## src/rtl/imem_ctrl_pkg.sv

```systemverilog
// Shared types and constants for the instruction-memory boot controller.
package imem_ctrl_pkg;

    localparam int DEFAULT_DEPTH  = 64;
    localparam int DEFAULT_AW     = 6;
    localparam int BYTES_PER_WORD = 4;
    localparam int BCNT_W         = $clog2(BYTES_PER_WORD);

    typedef enum logic [1:0] {
        IDLE   = 2'd0,
        LOAD   = 2'd1,
        COMMIT = 2'd2,
        RUN    = 2'd3
    } state_t;

endpackage

```

## src/rtl/imem_boot_ctrl_word_packer.sv

```systemverilog
// Assembles four accepted stream bytes into one little-endian 32-bit word.
module word_packer
    import imem_ctrl_pkg::*;
(
    input  logic        clk,
    input  logic        reset,
    input  logic        clear,
    input  logic        accept,
    input  logic [7:0]  byte_data,
    output logic        word_ready,
    output logic [31:0] word
);

    logic [BCNT_W-1:0] byte_cnt;
    logic [31:0]       asm_q;

    // The last byte is merged combinationally so the FSM can register the
    // complete word on the same edge that accepts byte 3.
    always_comb begin
        word = asm_q;
        word[{byte_cnt, 3'b000} +: 8] = byte_data;
    end

    assign word_ready = accept && (byte_cnt == BCNT_W'(BYTES_PER_WORD - 1));

    // Byte lane counter and assembly register; counter wraps after byte 3.
    always_ff @(posedge clk) begin
        if (reset || clear) begin
            byte_cnt <= '0;
            asm_q    <= '0;
        end else if (accept) begin
            byte_cnt <= byte_cnt + 1'b1;
            asm_q    <= word;
        end
    end

endmodule

```

## src/rtl/imem_boot_ctrl.sv

```systemverilog
// Owns the instruction-memory port: loads a program from a byte stream while
// holding the core in reset, then hands the port to CPU fetch.
module imem_boot_ctrl
    import imem_ctrl_pkg::*;
#(
    parameter int DEPTH = DEFAULT_DEPTH,
    parameter int AW    = DEFAULT_AW
) (
    input  logic          clk,
    input  logic          reset,
    input  logic          start,
    input  logic [AW:0]   load_len,
    input  logic          byte_valid,
    input  logic [7:0]    byte_data,
    output logic          byte_ready,
    input  logic          cpu_fetch_req,
    input  logic [31:0]   cpu_fetch_addr,
    output logic          mem_we,
    output logic          mem_rd_en,
    output logic [AW-1:0] mem_addr,
    output logic [31:0]   mem_wdata,
    output logic          cpu_reset,
    output logic          cpu_stall,
    output logic          busy,
    output logic          done,
    output logic          err
);

    localparam logic [AW:0] DEPTH_L = (AW+1)'(DEPTH);

    state_t         state, state_nxt;
    logic [AW:0]    len_q;
    logic [AW:0]    word_cnt;
    logic [AW-1:0]  wr_addr_q;

    logic           accept;
    logic           start_ok;
    logic           start_bad;
    logic           pk_clear;
    logic           pk_word_ready;
    logic [31:0]    pk_word;

    // Only the word-index bits of the PC select a memory entry.
    logic           unused_fetch_bits;
    assign unused_fetch_bits = ^{cpu_fetch_addr[31:AW+2], cpu_fetch_addr[1:0]};

    assign accept    = byte_valid && byte_ready;
    // Start is honoured only when no load is in flight.
    assign start_ok  = start && (state == IDLE || state == RUN) && (load_len <= DEPTH_L);
    assign start_bad = start && (state == IDLE || state == RUN) && (load_len >  DEPTH_L);
    assign pk_clear  = start_ok;

    word_packer u_packer (
        .clk        (clk),
        .reset      (reset),
        .clear      (pk_clear),
        .accept     (accept),
        .byte_data  (byte_data),
        .word_ready (pk_word_ready),
        .word       (pk_word)
    );

    // Next-state selection.
    always_comb begin
        state_nxt = state;
        case (state)
            IDLE, RUN: begin
                if (start_ok)
                    state_nxt = (load_len == '0) ? RUN : LOAD;
                else if (start_bad)
                    state_nxt = IDLE;
            end
            LOAD: begin
                if (pk_word_ready)
                    state_nxt = COMMIT;
            end
            COMMIT: begin
                state_nxt = (word_cnt + 1'b1 == len_q) ? RUN : LOAD;
            end
            default: state_nxt = IDLE;
        endcase
    end

    // State register, counters and registered outputs derived from the next state.
    always_ff @(posedge clk) begin
        if (reset) begin
            state      <= IDLE;
            len_q      <= '0;
            word_cnt   <= '0;
            wr_addr_q  <= '0;
            mem_we     <= 1'b0;
            mem_wdata  <= '0;
            byte_ready <= 1'b0;
            cpu_reset  <= 1'b1;
            cpu_stall  <= 1'b1;
            busy       <= 1'b0;
            done       <= 1'b0;
            err        <= 1'b0;
        end else begin
            state      <= state_nxt;
            mem_we     <= 1'b0;
            byte_ready <= (state_nxt == LOAD);
            busy       <= (state_nxt == LOAD) || (state_nxt == COMMIT);
            done       <= (state_nxt == RUN);
            cpu_reset  <= (state_nxt != RUN);
            cpu_stall  <= (state_nxt != RUN);

            if (start_ok) begin
                err      <= 1'b0;
                len_q    <= load_len;
                word_cnt <= '0;
            end else if (start_bad) begin
                err <= 1'b1;
            end

            if (state == LOAD && pk_word_ready) begin
                mem_we    <= 1'b1;
                mem_wdata <= pk_word;
                wr_addr_q <= word_cnt[AW-1:0];
            end

            if (state == COMMIT)
                word_cnt <= word_cnt + 1'b1;
        end
    end

    // Fetch path is combinational in RUN; the write address is used otherwise.
    always_comb begin
        mem_rd_en = (state == RUN) && cpu_fetch_req;
        mem_addr  = (state == RUN) ? cpu_fetch_addr[AW+1:2] : wr_addr_q;
    end

endmodule

```

## config.mk

```make
export PLATFORM = asap7
export DESIGN_NAME = imem_boot_ctrl
export DESIGN_NICKNAME = d
export VERILOG_FILES = /design/src/rtl/imem_ctrl_pkg.sv /design/src/rtl/imem_boot_ctrl_word_packer.sv /design/src/rtl/imem_boot_ctrl.sv
export SDC_FILE = /design/constraint.sdc
export NUM_CORES = 1
export LEC_CHECK = 0
export BUFFER_PORTS_ARGS = -buffer_cell BUFx2_ASAP7_75t_R
export CAP_MARGIN = 10
export CORE_MARGIN = 1
export CORE_UTILIZATION = 55
export CORNER = BC
export CTS_CLUSTER_SIZE = 40
export DETAILED_ROUTE_END_ITERATION = 8
export GPL_TIMING_DRIVEN = 0
export PLACE_DENSITY_LB_ADDON = 0.12
export SLEW_MARGIN = 15
export SYNTH_ARGS = -nofsm -noshare
export SYNTH_HDL_FRONTEND = slang
export SYNTH_SLANG_ARGS = --single-unit
```

## constraint.sdc

```tcl
# times in ps, capacitances in fF
create_clock -name clk -period 220 [get_ports clk]
set_clock_uncertainty 5 [all_clocks]
set_input_delay 33 -clock clk [delete_from_list [all_inputs] [get_ports clk]]
set_output_delay 33 -clock clk [all_outputs]
set_load 1 [all_outputs]
```

==> impl_metrics.toml, run 1 <==
[status]
status = "finished clean"

[critical_path]
critPathMaxFanout = 8
reg2reg_setup_slack_ps = 15
start_kind = "register"
path_class = "reg -> out"
end_kind = "output port"
r2r-start = "state[1]$_SDFF_PP0_"
cp.arrival_ps = 174
r2r_end = "byte_ready$_SDFF_PP0_"
rr_worst_depth = 9
cp.required_ps = 182

[power_and_ir_drop]
peakVddDrop_mv = 4.60
p_leak_uw = 0.0434
powerDensity_nw_per_um2 = 15700

[layout]
diodes = 0
fin_area_um2 = 67.5
instances_no_fill = 600
drive_gt1_share_pct = 43.7
area_growth_pct = 17.5
finalNetCount = 575

[timing]
layout_setup_ws_ps = 8.42
hold_violations = 0
period_needed_ps = 212
slew_headroom_pct = 85.6
worst-slew-pin-transition_ps = 46.2
drv_slew = 0
setup_viol = 0
finalSetupTns_ps = 0
fin_crit_sh_pct = 96.2
rsz0062_at_grt = "false"
max_freq_mhz = 4730

[drt]
routed_via_density = 6.82
wl_per_cell_um = 1.82
via_count = 4091
drc = 0
ant_nets = 0
drtIter0Drc = 118
drt_wl_total_um = 1090
drt-pass1-iter-count = 3

[hold_path]
holdPathEnd = "u_packer.asm_q[9]$_SDFFE_PP0P_"
holdPathStages = 2
hold_class = "in -> reg"
min_from = "byte_data[1]"

[die]
num_io_pins = 98
die_area_um2 = 149
start_util_pct = 56.6
fp.coreArea_um2 = 101
chipHeight_um = 12.2
die_x_um = 12.2
placementRows = 37

[logic_synthesis]
synth_seq_cells = 86
yosysWarnings = 1
netlist_area_um2 = 57.4
avgSynthCellArea_um2 = 0.135
syn_inst = 426
synth_cell_types = 37
seq_area_frac_synth_pct = 43.7
synth_fp_nets = 478

[place]
place_inst = 570
dp_hpwl_um = 832
port_buffers = 70
gp_congestion = 0.520
dpl_cell_area_um2 = 64.7
place_ws_ps = 16.7

[clock_network]
clk_path_buf_depth = 2
root_buffer = "BUFx2"
cts_tree = "built"
clk_pin_slew_ps = 28
clk_latency_ps = 48
cts_buffers = 9
cts_sinks = 86
h-tree-depth = 3

[global_route]
grt_max_degree = 13
grt_first_pass_wirelength_um = 1790
track_usage_pct = 9.22
grt.overflow.total = 0
grt_pass1_vias = 4002

[flow_run]
cap_violations = 0
-- metrics by stage --
step	util (%)	hold slack (ps)	power (µW)
floorplan	-	34.1	719
CTS	65.9	1.17	1050
global route	66.5	0.244	1080
detailed placement	63.8	35.3	748
global placement	63.8	35.5	747
finish	66.5	3.12	1060
-- timing repair --
action / CTS / global route
endpoints found under the hold margin: 10 / 12
pin swaps: 1 / 0
endpoints found under the setup margin: 7 / 6
setup buffers: 2 / 0
resized for setup: 2 / 3
hold buffers: 7 / 7
-- registers in the layout, indices dropped and copies added, names as in the netlist --
register	cells
mem_wdata	32
u_packer.asm_q	24
len_q	7
word_cnt	7
wr_addr_q	6
state	2
u_packer.byte_cnt	2
busy	1
byte_ready	1
cpu_stall	1
done	1
err	1
mem_we	1
-- logic make-up after synthesis --
logic type	Yosys count	synth area share, %
and+or+nand+nor	132	22.1
AOI/OAI and AO/OA	104	22.5
buffers and inverters	97	9.82
DFF	86	43.7
xor gates and xnor gates	7	1.95
-- critical path: stages (launching register included) --
cell and delay (ps):
DFFHQNx1 41, BUFx6f 18, NOR2x2 10, BUFx3 17
NOR2x1 8, AO21x1 17, BUFx2 14
-- area by class of cell --
cell class,count,area (µm²)
buffer,35,3.09
clock buffer,14,1.39
fill,567,33.9
inverter,62,2.74
multi-input combinational,243,26.7
sequential,86,25.1
tap,74,2.16
timing repair buffer,86,6.30
-- worst max path at each step --
stage	startpoint	endpoint	slack, ps	cells after the start
after CTS	state[1]$_SDFF_PP0_	mem_addr[3]	4	6
after floorplan	byte_ready$_SDFF_PP0_	u_packer.asm_q[6]$_SDFFE_PP0P_	29	7
final	state[1]$_SDFF_PP0_	mem_addr[5]	8	6
after global routing	state[1]$_SDFF_PP0_	mem_addr[5]	0.9	6
after detailed placement	byte_ready$_SDFF_PP0_	u_packer.asm_q[6]$_SDFFE_PP0P_	17	7
after global placement	byte_ready$_SDFF_PP0_	u_packer.asm_q[6]$_SDFFE_PP0P_	18	7
-- Yosys cell counts --
master,number,share of area [%]
AND4x1,16,2.8
OAI21x1,5,1.0
AOI211x1,16,4.9
OA21x2,7,1.2
NAND2x2,3,0.76
INVx1,60,4.6
OR3x1,23,3.5
OA31x2,1,0.38
AO221x1,3,0.76
DFFHQNx1,86,44
INVx2,2,0.20
OR2x4,1,0.20
AO21x2,1,0.18
AND3x2,1,0.18
OR2x2,8,1.2
NOR2x1,12,1.8
NOR3x1,1,0.28
AO32x1,1,0.20
OR4x1,3,0.53
AND2x4,1,0.25
OR5x1,9,1.8
AO21x1,10,1.5
BUFx2,21,2.7
BUFx4f,1,0.20
OR3x4,1,0.23
NAND3x1,1,0.28
NAND2x1,41,6.2
NOR2x2,2,0.51
AOI21x1,6,1.2
BUFx6f,2,0.51
XNOR2x2,6,1.7
AND2x2,7,1.1
BUFx3,11,1.7
XOR2x2,1,0.28
AOI221x1,1,0.36
OA211x2,53,11
AND3x1,2,0.30
-- cells in the final DEF (no fill, tap or decap), drive strengths merged, types with 3 or more instances in the layout --
cell    netlist  routed
XNOR2         6       6
AO221         3       3
AND2          8       8
NAND2        44      44
AOI21         6       6
AND4         16      16
NOR2         14      14
OAI21         5       5
OR3          24      24
BUF          35     135
OR4           3       3
INV          62      62
DFFHQN       86      86
AND3          3       3
OA211        53      53
OR2           9       9
OA21          7       7
AO21         11      11
AOI211       16      16
OR5           9       9
-- routing by layer --
metal | wire length [µm] | global-route usage [%]
M6 | 0 | 0
M5 | 57 | 4.01
M2 | 414 | 19.7
M4 | 73 | 2.38
M7 | 0 | 0
M3 | 548 | 18.9
-- power by group --
group	internal [µW]	total (µW)	switching (µW)
Combinational	56.1	122	65.5
Clock	138	325	187
Sequential	602	610	8.73
Total	796	1060	261
Note: power is estimated with default switching activity, not from simulation.
==> run 2: changes to the inputs <==
CORE_UTILIZATION = 30   (was 55)
==> impl_metrics.toml, run 2 (synthesized netlist as in run 1, its figures left out) <==
[status]
status = "finished clean"

[global_route]
grt.overflow.total = 0
track_usage_pct = 6.44
grt_pass1_vias = 3935
grt_max_degree = 13
grt_first_pass_wirelength_um = 1990

[hold_path]
hold_class = "in -> reg"
min_from = "byte_data[7]"

[place]
port_buffers = 70
gp_congestion = 0.550
dpl_cell_area_um2 = 65.5
dp_hpwl_um = 962

[clock_network]
cts_sinks = 86
cts_buffers = 9
clk_latency_ps = 48
clk_pin_slew_ps = 20
clk_path_buf_depth = 2
cts_tree = "built"
h-tree-depth = 3
root_buffer = "BUFx4"

[layout]
drive_gt1_share_pct = 43.2
finalNetCount = 570
fin_area_um2 = 67.8
diodes = 0
fill_cells = 951
mostFrequentLayoutCells = "102 x BUFx2, 86 x DFFHQNx1, 60 x INVx1"
reg.largest.list = "mem_wdata: 32 flops, u_packer.asm_q: 24 flops"
area_growth_pct = 18.0
largest_register = "mem_wdata"
multiInputGateArea_um2 = 26.7
layout_commonest_cell = "BUFx2"
regArea_um2 = 25.1
largest_register_ffs = 32

[drt]
drt-pass1-iter-count = 3
routed_via_density = 6.54
dr_wl_m4_um = 63
wl_m2_um = 569
drt_wl_total_um = 1290
ant_nets = 0
drc = 0
wl_per_cell_um = 2.08
via_count = 4060
drtIter0Drc = 131
route.m3.wl_um = 607

[critical_path]
end_kind = "output port"
cp.required_ps = 182
rr_worst_depth = 8
cp.arrival_ps = 175
r2r_end = "u_packer.asm_q[11]$_SDFFE_PP0P_"
critPathCapture = "mem_addr[5]"
critPathMaxFanout = 8
startpoint = "state[1]$_SDFF_PP0_"
start_kind = "register"
r2r-start = "state[0]$_SDFF_PP0_"
path_class = "reg -> out"
reg2reg_setup_slack_ps = 13

[power_and_ir_drop]
p_leak_uw = 0.0430
powerDensity_nw_per_um2 = 15700
peakVddDrop_mv = 3.55

[die]
chipHeight_um = 15.8
die_area_um2 = 251
die_x_um = 15.8
fp.coreArea_um2 = 186
placementRows = 50
num_io_pins = 98
start_util_pct = 30.9

[timing]
slew_headroom_pct = 84.8
drv_slew = 0
holdWs_ps = 3.49
fin_crit_sh_pct = 96.9
finalSetupTns_ps = 0
max_freq_mhz = 4690
period_needed_ps = 213
rsz0062_at_grt = "true"
setup_viol = 0
hold_violations = 0
worst-slew-pin-transition_ps = 48.6

[flow_run]
cap_violations = 0
[run 2: cell types whose count changed in the layout (fill, tap and decap cells not counted), sizes merged]
cell / before / now
BUF: 135 / 129
INV: 62 / 63
[run 2: repair_timing]
action / CTS / global route
endpoints found under the setup margin: 7 / 6
setup buffers: 1 / 0
gates resized for setup: 1 / 4
hold buffers: 8 / 2
hold endpoints to repair: 10 / 2
[run 2: per-layer routing]
metal	GRT usage, %	share of wire [%]
M7	0	0
M6	0	0
M5	2.53	4.0
M4	1.72	4.9
M3	12.4	47
M2	14.8	44
[run 2: worst min path at each step]
stage | slack [ps] | endpoint | depth (start not counted)
2_1_floorplan | 34 | mem_wdata[0]$_SDFFE_PP0P_ | 1
3_3_place_gp | 36 | mem_wdata[10]$_SDFFE_PP0P_ | 1
3_5_place_dp | 35 | mem_wdata[13]$_SDFFE_PP0P_ | 1
4_1_cts | 1 | u_packer.asm_q[22]$_SDFFE_PP0P_ | 2
5_1_grt | 1 | u_packer.asm_q[20]$_SDFFE_PP0P_ | 2
6_report | 3 | u_packer.asm_q[23]$_SDFFE_PP0P_ | 2
[run 2: cell type report]
class | count | share of cell area [%]
Multi-Input combinational cell | 243 | 39.4
Clock inverter | 1 | 0.108
Inverter | 62 | 4.04
Tap cell | 100 | 4.30
Sequential cell | 86 | 37.0
Buffer | 35 | 4.52
Clock buffer | 13 | 1.91
Timing Repair Buffer | 81 | 8.73
[run 2: stage by stage]
stage / utilization (%) / setup slack, ps / power, µW / cells
2_1_floorplan: - / 29.4 / 719 / 426
3_3_place_gp: 35.2 / 13.9 / 750 / 596
3_5_place_dp: 35.2 / 14.5 / 750 / 596
4_1_cts: 36.3 / 1.68 / 1070 / 619
5_1_grt: 36.5 / -1.79 / 1090 / 621
6_report: 36.5 / 6.80 / 1060 / 621
[run 2: critical path, stage by stage, from the launching register on]
cell	delay, ps
DFFHQNx1	39
BUFx6f	18
NOR2x2	10
BUFx3	19
NOR2x1	9
AO21x1	16
BUFx2	14
[run 2: where the power goes]
part	total (µW)	switching [µW]	internal (µW)
clock network	330	197	134
logic	121	66.3	54.7
registers	611	8.35	603
==> run 3: changes to the inputs <==
CORE_MARGIN = 2.5   (was 1)
CTS_BUF_LIST = BUFx2_ASAP7_75t_R BUFx4_ASAP7_75t_R BUFx8_ASAP7_75t_R   (was not set)
==> impl_metrics.toml, run 3 (synthesized netlist as in run 1, its figures left out) <==
[drt]
drtIter0Drc = 126
wl_per_cell_um = 2.21
drc = 0
drt-pass1-iter-count = 4
ant_nets = 0
via_count = 4122
routed_via_density = 6.55
drt_wl_total_um = 1390

[power_and_ir_drop]
cell_internal_pwr_uw = 797
clock_power_share_pct = 32.6
peakVddDrop_mv = 3.63
power.switching_uw = 293
sw_frac_of_total_pct = 26.9
powerDensity_nw_per_um2 = 15900
p_leak_uw = 0.0439
p_seq_share_pct = 56.0
p_comb_share_pct = 11.5

[timing]
setup_viol = 0
finalSetupTns_ps = 0
max_freq_mhz = 4750
layout_setup_ws_ps = 9.35
hold_violations = 0
drv_slew = 0
fin_crit_sh_pct = 95.7
period_needed_ps = 211
slew_headroom_pct = 84.4
worst-slew-pin-transition_ps = 50.1

[die]
die_area_um2 = 355
num_io_pins = 98
placementRows = 50
fp.coreArea_um2 = 186
die_x_um = 18.8
chipHeight_um = 18.8
start_util_pct = 30.9

[clock_network]
clk_pin_slew_ps = 20
clk_path_buf_depth = 2
cts_buffers = 9
cts_sinks = 86
clk_latency_ps = 49
root_buffer = "BUFx4"
h-tree-depth = 3
cts_tree = "built"

[place]
gp_congestion = 0.530
port_buffers = 70
dp_hpwl_um = 1070
place_ws_ps = 15.1
dpl_cell_area_um2 = 65.5

[critical_path]
cp.arrival_ps = 173
startpoint = "state[0]$_SDFF_PP0_"
path_class = "reg -> out"
cp.required_ps = 182
critPathMaxFanout = 10
reg2reg_setup_slack_ps = 17
rr_worst_depth = 8
r2r-start = "state[0]$_SDFF_PP0_"
end_kind = "output port"
start_kind = "register"
r2r_end = "u_packer.asm_q[10]$_SDFFE_PP0P_"

[global_route]
grt_pass1_vias = 3834
grt_first_pass_wirelength_um = 2140
use_m2_pct = 10.1
track_usage_pct = 4.78
grt_busiest_layer = "M2"
grt.overflow.total = 0
use_m3_pct = 9.03
grt_max_degree = 15
use_m4_pct = 2.12

[layout]
layout_commonest_cell = "BUFx2"
drive_gt1_share_pct = 44.0
area_growth_pct = 19.4
fin_area_um2 = 68.6
diodes = 0
largest_register = "mem_wdata"
mostFrequentLayoutCells = "103 x BUFx2, 86 x DFFHQNx1, 60 x INVx1"
fill_cells = 948
reg.largest.list = "mem_wdata: 32 flops, u_packer.asm_q: 24 flops"
largest_register_ffs = 32
regArea_um2 = 25.1
multiInputGateArea_um2 = 26.7
finalNetCount = 576

[hold_path]
holdPathStages = 2
min_from = "byte_data[4]"
hold_class = "in -> reg"
holdPathEnd = "u_packer.asm_q[4]$_SDFFE_PP0P_"

[status]
status = "finished clean"

[flow_run]
cap_violations = 0
## run 3: cell count changes in the layout (fill, tap and decap cells not counted), sizes merged
| cell | previous run | this run |
|---|---|---|
| BUF | 129 | 133 |
| INV | 63 | 67 |
## run 3: metrics by stage
stage	utilization, %	power (µW)	instances	hold WS, ps
finish	36.9	1090	629	3.51
global route	36.9	1120	629	0.220
CTS	36.5	1090	623	0.329
detailed placement	35.2	750	596	35.3
global placement	35.2	750	596	35.5
floorplan	-	719	426	34.1
## run 3: cell type report
type                       count  share of cell area [%]
multi-input combinational    243                    39.0
buffer                        35                    4.51
clock inverter                 5                   0.595
tap                          100                    4.25
inverter                      62                    4.00
clock buffer                  11                    1.70
sequential                    86                    36.6
timing repair buffer          87                    9.44
## run 3: worst max-delay path by stage
stage | end | slack [ps]
floorplan | u_packer.asm_q[6]$_SDFFE_PP0P_ | 29
global placement | u_packer.asm_q[6]$_SDFFE_PP0P_ | 14
detailed placement | u_packer.asm_q[10]$_SDFFE_PP0P_ | 15
CTS | mem_addr[2] | 0.4
global route | mem_addr[1] | -0.2
finish | mem_addr[2] | 9
## run 3: critical path, stage by stage, from the launching register on
cell and delay (ps):
DFFHQNx1 40, BUFx6f 17, NOR2x2 11, BUFx6f 17
NOR2x1 8, AO21x1 16, BUFx2 14
## run 3: power groups by stage
stage	sequential, µW	combinational (µW)	clock [µW]
after floorplan	633	86.1	0
after global placement	634	116	0
after detailed placement	634	116	0
after CTS	610	121	361
after global routing	610	132	381
final	610	125	355
## run 3: metal layers
layer,wire length [µm],share of wire [%],vias to the layer above
M4,102,7.4,58
M6,0,0,0
M1,-,-,1658
M7,0,0,-
M3,651,47,160
M2,567,41,2246
M5,67,4.8,0
## run 3: what timing repair did
| item | in CTS | in global routing |
|---|---|---|
| endpoints found under the setup margin | 7 | 7 |
| cloned | 0 | 0 |
| hold buffers | 10 | 2 |
| setup buffers | 1 | 4 |
| gates resized for setup | 1 | 7 |
| endpoints found under the hold margin | 13 | 4 |
